[config.mk]
export PLATFORM = ihp-sg13g2
export DESIGN_NAME = cs_approx_avg
export DESIGN_NICKNAME = d
export VERILOG_FILES = /design/src/rtl/cs_approx_avg_pkg.sv /design/src/rtl/cs_appr_select.sv /design/src/rtl/cs_approx_avg.sv
export SDC_FILE = /design/constraint.sdc
export NUM_CORES = 1
export LEC_CHECK = 0
export ABC_AREA = 1
export BUFFER_PORTS_ARGS = -buffer_cell sg13g2_buf_2
export CORE_MARGIN = 22
export CORE_UTILIZATION = 35
export DETAILED_ROUTE_END_ITERATION = 10
export GPL_TIMING_DRIVEN = 1
export HOLD_SLACK_MARGIN = 0.06
export PLACE_DENSITY = 0.51
export SYNTH_ARGS = -nofsm -noshare
export SYNTH_HDL_FRONTEND = slang
export SYNTH_HIERARCHICAL = 1
export SYNTH_SLANG_ARGS = --single-unit
[constraint.sdc]
create_clock -name clk -period 30.7 [get_ports clk]
set_clock_uncertainty 0.2 [all_clocks]
set_input_delay 6.14 -clock clk [delete_from_list [all_inputs] [get_ports clk]]
set_output_delay 6.14 -clock clk [all_outputs]
set_load 0.005 [all_outputs]
[src/rtl/cs_approx_avg_pkg.sv]
// rtl/cs_approx_avg_pkg.sv - shared widths, sample type and x9 helper for the approximate-average smoother
package cs_approx_avg_pkg;

  localparam int W_IN  = 8;
  localparam int N_TAP = 9;
  localparam int W_OUT = 10;
  localparam int W_SUM = 13;

  typedef logic [W_IN-1:0]  sample_t;
  typedef logic [W_SUM-1:0] sum_t;

  // 9*v as shift-and-add so no multiplier is inferred
  function automatic sum_t times_nine(input sample_t v);
    return sum_t'({v, 3'b000}) + sum_t'(v);
  endfunction

endpackage

[src/rtl/cs_appr_select.sv]
// rtl/cs_appr_select.sv - picks the largest window sample not exceeding the window mean
module cs_appr_select
  import cs_approx_avg_pkg::*;
(
  input  sample_t win [N_TAP],
  input  sum_t    sum,
  output sample_t xappr
);

  sample_t masked [N_TAP];
  sample_t best;

  // Compare 9*Wi against the sum (exact, no divide); failing taps are zeroed,
  // then the largest survivor is taken. The window minimum always passes, and a
  // zero from masking can never beat it unless it is itself the right answer.
  always_comb begin
    best = '0;
    for (int i = 0; i < N_TAP; i++) begin
      masked[i] = (times_nine(win[i]) <= sum) ? win[i] : '0;
    end
    for (int i = 0; i < N_TAP; i++) begin
      if (masked[i] > best) best = masked[i];
    end
    xappr = best;
  end

endmodule

[src/rtl/cs_approx_avg.sv]
// rtl/cs_approx_avg.sv - 9-tap approximate-average smoother top; optional out_valid under CS_VALID_EN
module cs_approx_avg
  import cs_approx_avg_pkg::*;
(
  input  logic             clk,
  input  logic             reset,
  input  logic [W_IN-1:0]  X,
  output logic [W_OUT-1:0] Y
`ifdef CS_VALID_EN
  ,
  output logic             out_valid
`endif
);

  // hist[0] is the newest stored sample; X itself is the ninth tap this cycle
  sample_t hist [N_TAP-1];
  sample_t win  [N_TAP];
  sum_t    sum;
  sample_t xappr;
  sum_t    acc;

  // Assemble the window as seen at this edge and add it up
  always_comb begin
    win[0] = X;
    for (int i = 1; i < N_TAP; i++) begin
      win[i] = hist[i-1];
    end
    sum = '0;
    for (int i = 0; i < N_TAP; i++) begin
      sum = sum + sum_t'(win[i]);
    end
  end

  cs_appr_select u_appr_select (
    .win   (win),
    .sum   (sum),
    .xappr (xappr)
  );

  // Final combine: max 2295 + 2295 = 4590 still fits the 13-bit sum type
  always_comb begin
    acc = sum + times_nine(xappr);
  end

  // Shift the window and register the result on the same edge
  always_ff @(posedge clk or negedge reset) begin
    if (!reset) begin
      for (int i = 0; i < N_TAP-1; i++) begin
        hist[i] <= '0;
      end
      Y <= '0;
    end else begin
      hist[0] <= X;
      for (int i = 1; i < N_TAP-1; i++) begin
        hist[i] <= hist[i-1];
      end
      Y <= acc[W_SUM-1:3];
    end
  end

`ifdef CS_VALID_EN
  logic [3:0] fill_cnt;

  // Count captured samples up to 9; valid goes high on the edge taking the 9th
  always_ff @(posedge clk or negedge reset) begin
    if (!reset) begin
      fill_cnt  <= '0;
      out_valid <= 1'b0;
    end else begin
      if (fill_cnt != 4'd9) fill_cnt <= fill_cnt + 4'd1;
      out_valid <= (fill_cnt >= 4'd8);
    end
  end
`endif

endmodule

[ihp-sg13g2_excerpts/config.mk]
# From ihp-sg13g2/config.mk (excerpt)
# A value set with ?= is a default, which the design's own settings replace.
export DONT_USE_CELLS += \
sg13g2_lgcp_1 \
sg13g2_sighold \
sg13g2_slgcp_1 \
sg13g2_dfrbp_2
export CORE_MARGIN ?= 17.5
export PLACE_DENSITY ?= 0.65
export MIN_ROUTING_LAYER    ?= Metal2
export MAX_ROUTING_LAYER    ?= Metal5
[ihp-sg13g2_excerpts/tech.lef]
# From ihp-sg13g2/lef/sg13g2_tech.lef (excerpt)
LAYER Metal1
  TYPE ROUTING ;
  DIRECTION HORIZONTAL ;
  PITCH 0.42 ;
  WIDTH 0.16 ;
END Metal1
LAYER Metal2
  TYPE ROUTING ;
  DIRECTION VERTICAL ;
  PITCH 0.48 ;
  WIDTH 0.20 ;
END Metal2
LAYER Metal3
  TYPE ROUTING ;
  DIRECTION HORIZONTAL ;
  PITCH 0.42 ;
  WIDTH 0.20 ;
END Metal3
LAYER Metal4
  TYPE ROUTING ;
  DIRECTION VERTICAL ;
  PITCH 0.48 ;
  WIDTH 0.20 ;
END Metal4
LAYER Metal5
  TYPE ROUTING ;
  DIRECTION HORIZONTAL ;
  PITCH 0.42 ;
  WIDTH 0.20 ;
END Metal5
# From ihp-sg13g2/lef/sg13g2_stdcell.lef (excerpt)
SITE CoreSite
  CLASS CORE ;
  SIZE 0.48 BY 3.78 ;
END CoreSite
[ihp-sg13g2_excerpts/setRC.tcl]
# From ihp-sg13g2/setRC.tcl (excerpt)
# kohm/um and pF/um, for estimates until the routed wires are extracted.
set_layer_rc -layer Metal2 -resistance 2.53519E-03 -capacitance 1.69121E-04
set_layer_rc -layer Metal3 -resistance 1.54329E-03 -capacitance 1.82832E-04
set_layer_rc -layer Metal4 -resistance 6.31424E-04 -capacitance 1.66454E-04
set_layer_rc -layer Metal5 -resistance 6.84051E-04 -capacitance 8.57431E-05
set_wire_rc -signal -resistance 2.07259E-03 -capacitance 1.73072E-04
set_wire_rc -clock -resistance 2.48603E-03 -capacitance 1.44812E-04
[ihp-sg13g2_excerpts/cells.lib]
/* Parts of the Liberty data used for synthesis and timing (excerpt, values as in the source). It
   holds, for a selection of cell families, the type with the most total area after synthesis of the
   first run. Some cells of the worst setup path after synthesis of the first run are included. Some
   of that path's arcs have their delay table, in full. Of an arc's conditions, only those that set
   its delay on the path are kept. Other cells, attributes and tables are omitted. */
/* ihp-sg13g2/lib/sg13g2_stdcell_typ_1p20V_25C.lib */
library (sg13g2_stdcell_typ_1p20V_25C) {
  delay_model : table_lookup;
  capacitive_load_unit (1,pf);
  leakage_power_unit : "1pW";
  time_unit : "1ns";
  voltage_unit : "1V";
  input_threshold_pct_fall : 50;
  input_threshold_pct_rise : 50;
  nom_temperature : 25;
  nom_voltage : 1.2;
  output_threshold_pct_fall : 50;
  output_threshold_pct_rise : 50;
  slew_lower_threshold_pct_fall : 20;
  slew_lower_threshold_pct_rise : 20;
  slew_upper_threshold_pct_fall : 80;
  slew_upper_threshold_pct_rise : 80;
  operating_conditions (sg13g2_stdcell_typ_1p20V_25C) {
    process : 1;
    temperature : 25;
    voltage : 1.2;
  }
  lu_table_template (TIMING_DELAY_7x7ds1) {
    variable_1 : input_net_transition;
    variable_2 : total_output_net_capacitance;
  }
  cell (sg13g2_dfrbpq_1) {
    area : 48.9888;
    cell_leakage_power : 510.516;
    pin (Q) {
      direction : "output";
      function : "IQ";
    }
    pin (CLK) {
      direction : "input";
      capacitance : 0.00276968;
      rise_capacitance : 0.00296935;
      fall_capacitance : 0.00253673;
    }
    pin (D) {
      direction : "input";
      capacitance : 0.00141962;
      rise_capacitance : 0.00140953;
      fall_capacitance : 0.00142972;
    }
    pin (RESET_B) {
      direction : "input";
      capacitance : 0.00508666;
      rise_capacitance : 0.00509659;
      fall_capacitance : 0.00507838;
    }
    ff (IQ,IQN) {
      clear : "RESET_B'";
      clocked_on : "CLK";
      next_state : "D";
    }
  }
  cell (sg13g2_nand2_1) {
    area : 7.2576;
    cell_leakage_power : 81.2456;
    pin (Y) {
      direction : "output";
      function : "!(A*B)";
    }
    pin (A) {
      direction : "input";
      capacitance : 0.00288593;
      rise_capacitance : 0.00292764;
      fall_capacitance : 0.00284422;
    }
    pin (B) {
      direction : "input";
      capacitance : 0.00297812;
      rise_capacitance : 0.00309603;
      fall_capacitance : 0.0028602;
    }
  }
  cell (sg13g2_nand3_1) {
    area : 9.072;
    pin (Y) {
      direction : "output";
      function : "!(A*B*C)";
      timing () {
        related_pin : "A";
        timing_sense : negative_unate;
        timing_type : combinational;
        cell_rise (TIMING_DELAY_7x7ds1) {
          index_1 ("0.0186, 0.0966, 0.174, 0.3294, 0.6408, 1.263, 2.5074");
          index_2 ("0.001, 0.0234, 0.039, 0.0648, 0.108, 0.18, 0.3");
          values ( \
            "0.0256186, 0.0893872, 0.132626, 0.204086, 0.323584, 0.523091, 0.854981", \
            "0.0492942, 0.132368, 0.176997, 0.248766, 0.368561, 0.568178, 0.900278", \
            "0.0610425, 0.166523, 0.216295, 0.290763, 0.410918, 0.610094, 0.942383", \
            "0.0764684, 0.219743, 0.282208, 0.3685, 0.496372, 0.6983, 1.03041", \
            "0.093772, 0.296743, 0.380926, 0.493789, 0.64748, 0.868578, 1.20932", \
            "0.109851, 0.394886, 0.516224, 0.669968, 0.874703, 1.14801, 1.53438", \
            "0.116703, 0.512206, 0.685813, 0.909425, 1.19502, 1.56868, 2.06045" \
          );
        }
      }
    }
    pin (A) {
      direction : "input";
      capacitance : 0.00287977;
      rise_capacitance : 0.00291574;
      fall_capacitance : 0.0028438;
    }
    pin (B) {
      direction : "input";
      capacitance : 0.00300949;
      rise_capacitance : 0.00311491;
      fall_capacitance : 0.00290407;
    }
    pin (C) {
      direction : "input";
      capacitance : 0.00297917;
      rise_capacitance : 0.00310025;
      fall_capacitance : 0.00285809;
    }
  }
  cell (sg13g2_xnor2_1) {
    area : 14.5152;
    cell_leakage_power : 194.767;
    pin (Y) {
      direction : "output";
      function : "!(A^B)";
      timing () {
        related_pin : "B";
        timing_sense : positive_unate;
        timing_type : combinational;
        when : "A";
        cell_rise (TIMING_DELAY_7x7ds1) {
          index_1 ("0.0186, 0.0966, 0.174, 0.3294, 0.6408, 1.263, 2.5074");
          index_2 ("0.001, 0.0234, 0.039, 0.0648, 0.108, 0.18, 0.3");
          values ( \
            "0.0680719, 0.134896, 0.177704, 0.248856, 0.36832, 0.567506, 0.899342", \
            "0.100331, 0.168662, 0.211868, 0.283028, 0.402285, 0.601294, 0.933372", \
            "0.121679, 0.190904, 0.234317, 0.305513, 0.424818, 0.623668, 0.955764", \
            "0.151833, 0.223555, 0.266759, 0.337825, 0.457747, 0.656362, 0.988317", \
            "0.193827, 0.272249, 0.315637, 0.386263, 0.505466, 0.704191, 1.03646", \
            "0.248798, 0.339586, 0.384086, 0.45566, 0.573466, 0.77121, 1.1025", \
            "0.320612, 0.432492, 0.480335, 0.552726, 0.672576, 0.87284, 1.20327" \
          );
        }
      }
      timing () {
        related_pin : "B";
        timing_sense : non_unate;
        timing_type : combinational;
        cell_rise (TIMING_DELAY_7x7ds1) {
          index_1 ("0.0186, 0.0966, 0.174, 0.3294, 0.6408, 1.263, 2.5074");
          index_2 ("0.001, 0.0234, 0.039, 0.0648, 0.108, 0.18, 0.3");
          values ( \
            "0.04714, 0.18021, 0.270233, 0.418857, 0.667403, 1.08137, 1.77114", \
            "0.0754391, 0.216223, 0.306536, 0.455278, 0.70431, 1.11826, 1.80917", \
            "0.0931871, 0.250497, 0.341779, 0.490536, 0.739384, 1.15429, 1.84316", \
            "0.117208, 0.310498, 0.410206, 0.56315, 0.812356, 1.22616, 1.91621", \
            "0.149833, 0.402467, 0.524303, 0.697577, 0.959387, 1.37655, 2.06584", \
            "0.191337, 0.52849, 0.685582, 0.903255, 1.20989, 1.66133, 2.36013", \
            "0.243792, 0.692733, 0.905899, 1.19166, 1.58563, 2.13011, 2.91259" \
          );
        }
      }
    }
    pin (A) {
      direction : "input";
      capacitance : 0.00562179;
      rise_capacitance : 0.00565498;
      fall_capacitance : 0.0055886;
    }
    pin (B) {
      direction : "input";
      capacitance : 0.00508831;
      rise_capacitance : 0.00510961;
      fall_capacitance : 0.00506701;
    }
  }
}
Word level (Yosys, flattened, before mapping):

Cells that the tools add are included.

* register bits after elaboration: 74
* input bits: 10
* output and inout bits: 10
* word-level logic and storage cells: 64

* $add $sub $neg: 19
* magnitude comparators: 18
* multiplexer cells: 18

Operators with widths (count)
* $mux W8: 18
* $add A11 B8 Y12: 11
* $le A13 B13 Y1: 9
* $gt A8 B8 Y1: 8
* $add A13 B8 Y13: 3
* $add A12 B8 Y13: 1
* $add A13 B12 Y13: 1
* $add A10 B8 Y11: 1
* $add A9 B8 Y10: 1
* $add A8 B8 Y9: 1
* $gt A8 B1 Y1 const B: 1

Logic depth before layout (Yosys ltp):

Gate-level depths: netlist of the first run.

* word-level depth: 30
* gate-level depth with buffers: 139
* depth with buffers taken out: 136

Cells and area by module:

Netlist of the first run, hierarchy kept.

Modules (own cells, without submodules)
* cs_appr_select: instances 1, cells an instance 1279, area an instance 11119.1 µm², seq. area each 0.0 µm²
* cs_approx_avg: instances 1, cells an instance 596, area an instance 8525.9 µm², seq. area each 3625.2 µm²

Worst setup path before layout of the first run:

Ideal clock, no wire load.

* path type: input -> register
* start: in X[4]
* end: reg Y[9]
* setup time: 118 ps
* arrival time: 14928 ps
* data required time: 30382 ps
* setup slack: 15454 ps
* cell stages on the path: 121
* path buffers: 9
* path through: nand2_1 > nand3_1 > nand2_2 > xnor2_1 > xor2_1 > xnor2_1 > xor2_1 > nand2b_1 > nand2_2 > nand2b_2 > nand2_1 > nand2_1 > nand2_2 > nand2_1 > nand2_2 > nand2_2 > nand2_2 > nand2_2 > (+85 left out) > nand2_2 > nand2_1 > inv_1 > nand2_1 > nand3_1 > a21o_1 > a21oi_1 > a21oi_1 > o21ai_1 > nand2_1 > nand2_2 > nand2_1 > nand3_1 > nand3_1 > nand2_2 > nand2_2 > nand2_1 > and3_1

* cells in the longest elaborated chain, start to end: 30
* elaborated cells on any way between the ends: 47
* those cells by class: add/sub: 11; order compare: 18; mux: 18

Ends and longest elaborated chain
* start: declaration: line cs_approx_avg.sv:7 `input logic [W_IN-1:0] X,`
* $add A8 B8 Y9 (*): line cs_approx_avg.sv:30 `sum = sum + sum_t'(win[i]);`
* $add A9 B8 Y10 (*): line cs_approx_avg.sv:30
* $add A10 B8 Y11 (*): line cs_approx_avg.sv:30
* $add A11 B8 Y12 (*): line cs_approx_avg.sv:30
* $add A12 B8 Y13 (*): line cs_approx_avg.sv:30
* $add A13 B8 Y13 (*) (3 in series): line cs_approx_avg.sv:30
* net sum[8]: line cs_approx_avg.sv:18 `sum_t sum;`
* $le A13 B13 Y1: line cs_appr_select.sv:19 `masked[i] = (times_nine(win[i]) <= sum) ? win[i] : '0;`
* (+15 left out)
* $gt A8 B8 Y1: line cs_appr_select.sv:22 `if (masked[i] > best) best = masked[i];`
* $mux W8: line cs_appr_select.sv:22
* $gt A8 B8 Y1: line cs_appr_select.sv:22
* $mux W8 (*): line cs_appr_select.sv:22
* net xappr[1]: line cs_approx_avg.sv:19 `sample_t xappr;`
* $add A11 B8 Y12 (*): line cs_approx_avg_pkg.sv:14 `return sum_t'({v, 3'b000}) + sum_t'(v);`
* $add A13 B12 Y13 (*): line cs_approx_avg.sv:42 `acc = sum + times_nine(xappr);`
* net acc[12]: line cs_approx_avg.sv:20 `sum_t acc;`
* end signal: assignment: line cs_approx_avg.sv:57 `Y <= acc[W_SUM-1:3];`
* end: declaration: line cs_approx_avg.sv:8 `output logic [W_OUT-1:0] Y`

The timed path passes the listed nets; every way through them passes the cells marked *.

Worst setup path in the final report of the first run:

* start: in X[1]
* end: reg Y[9]

Same word-level chain as after synthesis.

The excerpt's cells in the synthesized netlist of the first run:

Instances and area
* nand2_1: count 532, total area 3861.0 µm²
* dfrbpq_1: count 74, total area 3625.2 µm²
* nand3_1: count 210, total area 1905.1 µm²
* xnor2_1: count 110, total area 1596.7 µm²
* types not in the excerpt (28): count 949, total area 8657.0 µm²
* total: count 1875, total area 19645.0 µm²

Cell delays on the worst setup path before layout of the first run:

Ideal clock, no wire load.

* path type: input -> register
* input arrival: 6.1400 ns

Arcs
* nand2_1: arc A to Y, edge in and out fall to rise, input slew 0.0000 ns, load capacitance 0.0092 pF, arc delay 0.0393 ns
* nand3_1: arc C to Y, edge in and out rise to fall, input slew 0.0624 ns, load capacitance 0.0114 pF, arc delay 0.1356 ns
* nand2_2: arc A to Y, edge in and out fall to rise, input slew 0.1225 ns, load capacitance 0.0081 pF, arc delay 0.0573 ns
* xnor2_1: arc B to Y, edge in and out rise to rise, input slew 0.0458 ns, load capacitance 0.0082 pF, arc delay 0.1010 ns
* xor2_1: arc B to X, edge in and out rise to rise, input slew 0.1005 ns, load capacitance 0.0082 pF, arc delay 0.1496 ns
* xnor2_1: arc B to Y, edge in and out rise to rise, input slew 0.0998 ns, load capacitance 0.0132 pF, arc delay 0.1536 ns
* xor2_1: arc B to X, edge in and out rise to rise, input slew 0.1454 ns, load capacitance 0.0061 pF, arc delay 0.1492 ns
* nand2b_1: arc B to Y, edge in and out rise to fall, input slew 0.0882 ns, load capacitance 0.0083 pF, arc delay 0.0932 ns
* nand2_2: arc A to Y, edge in and out fall to rise, input slew 0.0677 ns, load capacitance 0.0057 pF, arc delay 0.0405 ns
* nand2b_2: arc B to Y, edge in and out rise to fall, input slew 0.0348 ns, load capacitance 0.0114 pF, arc delay 0.0558 ns
* nand2_1: arc A to Y, edge in and out fall to rise, input slew 0.0497 ns, load capacitance 0.0029 pF, arc delay 0.0374 ns
* nand2_1: arc A to Y, edge in and out rise to fall, input slew 0.0418 ns, load capacitance 0.0055 pF, arc delay 0.0569 ns
* (+97 left out)
* a21oi_1: arc B1 to Y, edge in and out fall to rise, input slew 0.0272 ns, load capacitance 0.0088 pF, arc delay 0.0938 ns
* a21oi_1: arc A2 to Y, edge in and out rise to fall, input slew 0.0997 ns, load capacitance 0.0087 pF, arc delay 0.1091 ns
* o21ai_1: arc A2 to Y, edge in and out fall to rise, input slew 0.0769 ns, load capacitance 0.0081 pF, arc delay 0.1323 ns
* nand2_1: arc A to Y, edge in and out rise to fall, input slew 0.1220 ns, load capacitance 0.0055 pF, arc delay 0.0813 ns
* nand2_2: arc A to Y, edge in and out fall to rise, input slew 0.0612 ns, load capacitance 0.0081 pF, arc delay 0.0430 ns
* nand2_1: arc A to Y, edge in and out rise to fall, input slew 0.0411 ns, load capacitance 0.0057 pF, arc delay 0.0575 ns
* nand3_1: arc A to Y, edge in and out fall to rise, input slew 0.0482 ns, load capacitance 0.0059 pF, arc delay 0.0502 ns
* nand3_1: arc A to Y, edge in and out rise to fall, input slew 0.0545 ns, load capacitance 0.0077 pF, arc delay 0.0982 ns
* nand2_2: arc A to Y, edge in and out fall to rise, input slew 0.0929 ns, load capacitance 0.0108 pF, arc delay 0.0572 ns
* nand2_2: arc A to Y, edge in and out rise to fall, input slew 0.0459 ns, load capacitance 0.0083 pF, arc delay 0.0524 ns
* nand2_1: arc A to Y, edge in and out fall to rise, input slew 0.0419 ns, load capacitance 0.0078 pF, arc delay 0.0502 ns
* and3_1: arc A to X, edge in and out rise to rise, input slew 0.0480 ns, load capacitance 0.0014 pF, arc delay 0.1033 ns

* arrival time: 14.9279 ns
* data required time: 30.3822 ns
* setup slack: 15.4543 ns

==> results.yml, run 1 <==
layout:
  layout-drive-gt1-share: 0.08385
  seq_area_mm2: 0.003625
  multi_input_area_mm2: 0.01443
  fill_cells: 3800
  final_cell_area_mm2: 0.02040
  diodes: 0
  area_delta_synth_final_pct: 3.860
  nets: 1926
run_status:
  outcome: "finished with violations"
  violations: "fanout limit"
worst_setup_path:
  crit_top_cell: "nand2_2"
  worst-endpoint-arrival_ns: 18.14
  path_max_fanout: 8
  cp-start-kind: "primary input"
  crit_start: "X[1]"
  rr_worst_depth: 113
  path_class: "in -> reg"
  regToRegEndpoint: "Y[9]$_DFF_PN0_"
  r2r-start: "hist[50]$_DFF_PN0_"
  cp-end-kind: "flip-flop"
  crit_required_ns: 30.69
  r2r_slack_ns: 18.06
  cpPeakStageDelay_ns: 0.37
  cp_slowest_cell: "nor2_1"
floorplan:
  nWellTaps: 0
  die_h_um: 280.9
  die_w_um: 280.9
  fp.coreArea_mm2: 0.05546
  rows: 62
  io_pins: 20
  start_util: 0.3542
  die-area_mm2: 0.07892
synthesis:
  synth_xor_area_frac: 0.1352
  postSynthAreaPerCell_um2: 10.48
  synthCells: 1875
  yosysWarnings: 4
  synth_fp_nets: 1885
  synth_compound_area_frac: 0.1111
  synthMuxAreaShare: 0
  ys_top_cells_by_count: "nand2_1 (532), nand3_1 (210), inv_1 (185)"
  seq_area_frac_synth: 0.1845
  netlist.area_leader.share: 0.1965
  yosysTopAreaCell: "nand2_1"
  synth.most_common_cell: "nand2_1"
  synthTopCellsByArea: "nand2_1 (20%), dfrbpq_1 (18%), nand3_1 (9.7%)"
  syn_area_mm2: 0.01965
  yosys.area_share.simple: 0.4883
  synth_comb_area_leader: "simple AND/OR/NAND/NOR gates"
  synth_cell_type_count: 32
  synth_top_flop_cell: "dfrbpq_1"
  ys_seq_elements: 74
drt:
  detail_route.wl_per_cell_um: 24.49
  drt_iter0_drc: 616
  avgViaCountPerCell: 5.991
  drt-total-wl_um: 47010
  drt-metal2-wl_um: 23950
  metal3_wirelength_um: 20900
  route.detailed.drc: 0
  ant_nets: 0
  wl_metal4_um: 2154
  drtPass1Iterations: 5
  vias: 11500
min_path:
  hp-start: "hist[8]$_DFF_PN0_"
  hold_class: "reg -> reg"
  min_path_cells: 0
  holdPathEnd: "hist[0]$_DFF_PN0_"
global_route:
  grt_max_degree: 17
  grt_pass1_wl_um: 71290
  grt.total_usage: 0.07734
  grt-ovfl-total: 0
  antenna_found_initial: 0
  grt_pass1_vias: 10690
place:
  dp_hpwl_um: 40020
  post_dp_cell_area_mm2: 0.01962
  gp_congestion: 0.4743
  portBuffers: 19
job:
  drv_cap: 0
clock_tree:
  worstSkewPairLatency_ns: 0.31
  cts.htree.levels: 4
  cts_tree: "done"
  root_buffer: "buf_8"
  holdBufCountCts: 0
  clkSinkCount: 74
  postCtsSetupRepairBufs: 0
  post_cts_resized: 0
  clock_path_buffers: 2
  cts_made_buffers: 17
  path_clk_slew_ns: 0.03
timing:
  rsz0062_at_grt: "no"
  tns_ns: 0
  drv_slew: 0
  fmax_ghz: 0.05510
  tightest_slew_ns: 0.4847
  setup_viol: 0
  fin_crit_sh: 0.5912
  drv_fanout: 1
  maxSlewHeadroom: 0.8067
  hold_viol: 0
  fin_crit_ns: 18.15
cells in the final DEF, fill, tap and decap left out, drive strengths merged:
cell and count:
inv 193, nor3 6, nand3b 5, nand3 210
xnor2 110, a22oi 36, nor2 150, o21ai 83
and3 2, xor2 73, nand4 3, nor2b 39
dfrbpq 74, nand2 618, a21oi 87, a21o 15
buf 86, nand2b 93, tielo 1, or2 10
a221oi 3, and2 23
cells by family (layout without fill, tap and decap cells):
group | count (synthesis) | in the layout
AO/OA/AOI/OAI | 224 | 224
flip-flops | 74 | 74
XOR/XNOR | 183 | 183
buffers and inverters | 234 | 279
other | 1 | 1
AND/OR/NAND/NOR | 1159 | 1159
registers in the layout (all words and copies together), names as in the netlist:
signal  count
Y          10
hist       64
metal layers:
layer / up-vias / global-route usage / part of all wire
Metal1: 6086 / - / -
Metal2: 5121 / 0.1906 / 0.51
Metal3: 291 / 0.1254 / 0.44
Metal4: 4 / 0 / 0.046
Metal5: - / 0 / 0.00017
critical path, delay by kind of cell:
family	cells	cell delay [ns]
buf+inv	14	1.85
simple gates	92	8.55
compound gates	12	1.62
stage by stage:
stage	hold slack, ns	worst slack (ns)	util	std cells
2_1_floorplan	0.0005083	15.45	-	1875
3_3_place_gp	0.07646	12.85	0.3538	1897
3_5_place_dp	0.06849	12.39	0.3538	1897
4_1_cts	0.06642	12.67	0.3679	1920
5_1_grt	0.09655	11.08	0.3679	1920
6_report	0.07131	12.55	0.3679	1920
layout make-up:
cell class / instances / area share
Inverter: 187 / 0.05006
Clock inverter: 6 / 0.001601
Tie cell: 1 / 0.0003557
Timing Repair Buffer: 69 / 0.02623
Clock buffer: 17 / 0.03672
Multi-Input combinational cell: 1566 / 0.7074
Sequential cell: 74 / 0.1777
worst max path at each step:
stage	endpoint	slack (ns)
global route	Y[8]$_DFF_PN0_	11.08
global placement	Y[8]$_DFF_PN0_	12.85
floorplan	Y[9]$_DFF_PN0_	15.45
detailed placement	Y[9]$_DFF_PN0_	12.39
CTS	Y[9]$_DFF_PN0_	12.67
finish	Y[9]$_DFF_PN0_	12.55
Power of run 1 is left out: the tool's default activity adds up to more than one toggle a clock period on the data nets, which glitch-free logic cannot reach.
==> inputs of run 2 (changes only) <==
PLACE_DENSITY = 0.53   (was 0.51)
clock period = 15.7 ns   (was 30.7 ns; I/O delays follow)
==> results.yml, run 2 (synthesis results as in run 1) <==
place:
  dp_hpwl_um: 39910
  gp_congestion: 0.4893
  portBuffers: 19
layout:
  multi_input_area_mm2: 0.01443
  area_delta_synth_final_pct: 4.553
  diodes: 0
  post-route-util: 0.3704
  top_register: "hist"
  largest_reg_flops: 64
  nets: 1941
  fill_cells: 3826
  layout-drive-gt1-share: 0.08527
  final_common_cell: "nand2_1"
  seq_area_mm2: 0.003625
  layout.cells.most_common_list: "nand2_1 (532), nand3_1 (210), inv_1 (190), nor2_1 (124), xnor2_1 (110)"
  largestRegisters: "hist (64), Y (10)"
worst_setup_path:
  cpPeakStageDelay_ns: 0.24
  crit_top_cell: "nand2_1"
  cp-end-kind: "flip-flop"
  path_delay_family: "simple AND/OR/NAND/NOR gates"
  cp-start-kind: "primary input"
  rr_worst_depth: 113
  worst-endpoint-arrival_ns: 14.29
  crit_required_ns: 15.67
  r2r_slack_ns: 3.90
  cp_slowest_cell: "inv_1"
  path_class: "in -> reg"
  cp_num_buf_inv: 14
  r2r-start: "hist[41]$_DFF_PN0_"
  regToRegEndpoint: "Y[7]$_DFF_PN0_"
  path_max_fanout: 8
job:
  drv_cap: 0
global_route:
  antenna_found_initial: 0
  top_usage_layer: "Metal2"
  grt_pass1_vias: 10940
  grt_pass1_wl_um: 71480
  grt_max_degree: 17
  use_metal4: 0.001995
  use_metal3: 0.1295
  grt.total_usage: 0.07661
  grt-ovfl-total: 0
  grtUsagemetal2: 0.1801
clock_tree:
  path_clk_slew_ns: 0.03
  cts_made_buffers: 17
  cts.htree.levels: 4
  cts_tree: "done"
  clkSinkCount: 74
  holdBufCountCts: 0
  worstSkewPairLatency_ns: 0.30
  clock_path_buffers: 2
  root_buffer: "buf_8"
timing:
  setup_viol: 0
  drv_fanout: 1
  drv_slew: 0
  maxSlewHeadroom: 0.8408
  tightest_slew_ns: 0.3991
  hold_viol: 0
  fin_crit_ns: 14.32
  tns_ns: 0
  fmax_ghz: 0.06985
  rsz0062_at_grt: "no"
  fin_crit_sh: 0.9119
drt:
  avgViaCountPerCell: 5.984
  drt_iter0_drc: 624
  vias: 11580
  ant_nets: 0
  route.detailed.drc: 0
  drtPass1Iterations: 5
  detail_route.wl_per_cell_um: 24.19
  drt-total-wl_um: 46820
min_path:
  min_path_cells: 0
  hp-start: "hist[23]$_DFF_PN0_"
  holdPathEnd: "hist[15]$_DFF_PN0_"
  hold_class: "reg -> reg"
floorplan:
  io_pins: 20
  start_util: 0.3542
  rows: 62
  nWellTaps: 0
  die_h_um: 280.9
  die-area_mm2: 0.07892
  die_w_um: 280.9
  fp.coreArea_mm2: 0.05546
run_status:
  outcome: "finished with violations"
  violations: "fanout limit"
[run 2: how the worst max path moves through the flow]
| stage | slack (ns) | cells after the start | startpoint | end |
|---|---|---|---|---|
| finish | 1.38 | 116 | X[1] | Y[7]$_DFF_PN0_ |
| floorplan | 3.45 | 121 | X[4] | Y[9]$_DFF_PN0_ |
| global route | 0.04 | 121 | X[0] | Y[7]$_DFF_PN0_ |
| detailed placement | 0.64 | 113 | X[0] | Y[7]$_DFF_PN0_ |
| CTS | 0.93 | 113 | X[0] | Y[7]$_DFF_PN0_ |
| global placement | 1.04 | 117 | X[0] | Y[7]$_DFF_PN0_ |
[run 2: repair_timing]
item                                    in CTS  in global routing
endpoints found under the setup margin       0                  8
resized for setup                            0                  1
setup buffers                                0                 14
[run 2: routing by layer]
metal,up-vias,routed length (um)
Metal2,5145,23450
Metal5,-,118
Metal3,306,21330
Metal4,6,1915
Metal1,6123,-
[run 2: final cells by class]
class | count | area share
multi-input combinational | 1566 | 0.7027
sequential | 74 | 0.1765
tie | 1 | 0.0003533
clock inverter | 6 | 0.001590
clock buffer | 17 | 0.03648
timing repair buffer | 84 | 0.03259
inverter | 187 | 0.04982
[run 2: per-stage QoR]
| step | setup slack, ns | hold WS [ns] | cell area (um2) | cells |
|---|---|---|---|---|
| finish | 1.384 | 0.07900 | 20540 | 1935 |
| global route | 0.04352 | 0.09849 | 20540 | 1935 |
| CTS | 0.9312 | 0.07793 | 20410 | 1921 |
| detailed placement | 0.6382 | 0.06920 | 19630 | 1898 |
| global placement | 1.043 | 0.06884 | 19630 | 1898 |
| floorplan | 3.454 | 0.0005083 | 19650 | 1875 |
Power of run 2 is left out for the same reason.
==> inputs of run 3 (changes only) <==
CORE_UTILIZATION = 50   (was 35)
PLACE_DENSITY = 0.7   (was 0.53)
==> results.yml, run 3 (synthesis results as in run 1) <==
run_status:
  outcome: "finished with violations"
  violations: "fanout limit"
layout:
  multi_input_area_mm2: 0.01443
  area_delta_synth_final_pct: 4.922
  top_register: "hist"
  final_common_cell: "nand2_1"
  layout.cells.most_common_list: "nand2_1 (532), nand3_1 (210), inv_1 (191), nor2_1 (124), xnor2_1 (110)"
  fill_cells: 2392
  final_cells: 1946
  diodes: 0
  seq_area_mm2: 0.003625
  largestRegisters: "hist (64), Y (10)"
  layout-drive-gt1-share: 0.08530
  largest_reg_flops: 64
  post-route-util: 0.5303
  nets: 1952
worst_setup_path:
  crit_start: "X[4]"
  cpPeakStageDelay_ns: 0.20
  critPathCapture: "Y[9]$_DFF_PN0_"
  path_class: "in -> reg"
  r2r-start: "hist[42]$_DFF_PN0_"
  rr_worst_depth: 116
  cp_slowest_cell: "xor2_1"
  crit_required_ns: 15.69
  regToRegEndpoint: "Y[9]$_DFF_PN0_"
  cp-start-kind: "primary input"
  crit_top_cell: "nand2_2"
  path_max_fanout: 8
  r2r_slack_ns: 3.81
  worst-endpoint-arrival_ns: 14.49
  cp-end-kind: "flip-flop"
timing:
  drv_fanout: 1
  fin_crit_sh: 0.9238
  maxSlewHeadroom: 0.8469
  drv_slew: 0
  tns_ns: 0
  hold_slack_ns: 0.06666
  fmax_ghz: 0.06895
  setup_viol: 0
  hold_viol: 0
  tightest_slew_ns: 0.3838
  fin_crit_ns: 14.50
drt:
  avgViaCountPerCell: 6.131
  drt_iter0_drc: 808
  detail_route.wl_per_cell_um: 22.92
  vias: 11930
  drtPass1Iterations: 7
  drt-total-wl_um: 44600
  route.detailed.drc: 0
  ant_nets: 0
floorplan:
  die_w_um: 242.2
  die_h_um: 242.2
  io_pins: 20
  nWellTaps: 0
  rows: 52
  start_util: 0.5054
  die-area_mm2: 0.05867
  fp.coreArea_mm2: 0.03887
global_route:
  grt-ovfl-total: 0
  grt_pass1_wl_um: 69420
  antenna_found_initial: 0
  grt_pass1_vias: 10870
  grt.total_usage: 0.1010
  grt_max_degree: 17
place:
  dp.cells: 1898
  portBuffers: 19
  dp_hpwl_um: 36990
  gp_congestion: 0.5088
clock_tree:
  clock_path_buffers: 2
  root_buffer: "buf_8"
  cts_tree: "done"
  worstSkewPairLatency_ns: 0.30
  cts_made_buffers: 17
  path_clk_slew_ns: 0.03
  cts.htree.levels: 4
  holdBufCountCts: 0
  clkSinkCount: 74
min_path:
  hold_class: "reg -> reg"
job:
  drv_cap: 0
## run 3: cell types whose count changed in the layout (fill, tap and decap cells not counted)
cell and delta:
buf_8 -1, buf_1 +9, buf_2 +2, inv_2 -1, inv_1 +1, buf_4 +1
## run 3: metal layers
| metal | GRT usage | routed length [um] | vias up |
|---|---|---|---|
| Metal4 | 0.002319 | 3241 | 5 |
| Metal3 | 0.1568 | 19220 | 495 |
| Metal5 | 0 | 68 | - |
| Metal1 | - | - | 6142 |
| Metal2 | 0.2559 | 22070 | 5288 |
## run 3: timing repair
item | in CTS | in global routing
endpoints found under the setup margin | 0 | 10
setup buffers | 0 | 25
endpoints found under the hold margin | 0 | 0
resized for setup | 0 | 2
## run 3: layout make-up
class                   count  area share
multi-input cells        1566      0.7002
flip-flops and latches     74      0.1759
inverters                 187     0.04956
clock buffers              17     0.03635
repair buffers             95     0.03609
clock inverters             6    0.001584
tie cells                   1   0.0003521
## run 3: worst min-delay path by stage
stage | from | endpoint | slack [ns] | cells after the start
after detailed placement | hist[47]$_DFF_PN0_ | hist[39]$_DFF_PN0_ | 0.06 | 0
after floorplan | hist[13]$_DFF_PN0_ | hist[5]$_DFF_PN0_ | 0.0005 | 0
after CTS | hist[47]$_DFF_PN0_ | hist[39]$_DFF_PN0_ | 0.07 | 0
after global routing | hist[38]$_DFF_PN0_ | hist[30]$_DFF_PN0_ | 0.08 | 0
after global placement | hist[47]$_DFF_PN0_ | hist[39]$_DFF_PN0_ | 0.06 | 0
final | hist[47]$_DFF_PN0_ | hist[39]$_DFF_PN0_ | 0.07 | 0
## run 3: through the flow
stage | instance area, um2 | setup slack, ns
final | 20610 | 1.196
after global routing | 20610 | -0.02798
after CTS | 20410 | 0.5998
after detailed placement | 19630 | 0.2970
after global placement | 19630 | 0.8660
after floorplan | 19650 | 3.454
## run 3: worst max-delay path: cells and delay by family
| family | cells | cell delay, ns |
|---|---|---|
| AND/OR/NAND/NOR | 80 | 6.53 |
| buffers and inverters | 18 | 2.28 |
| AO/OA/AOI/OAI | 14 | 1.61 |
| XOR/XNOR | 6 | 0.95 |
Power of run 3 is left out for the same reason.
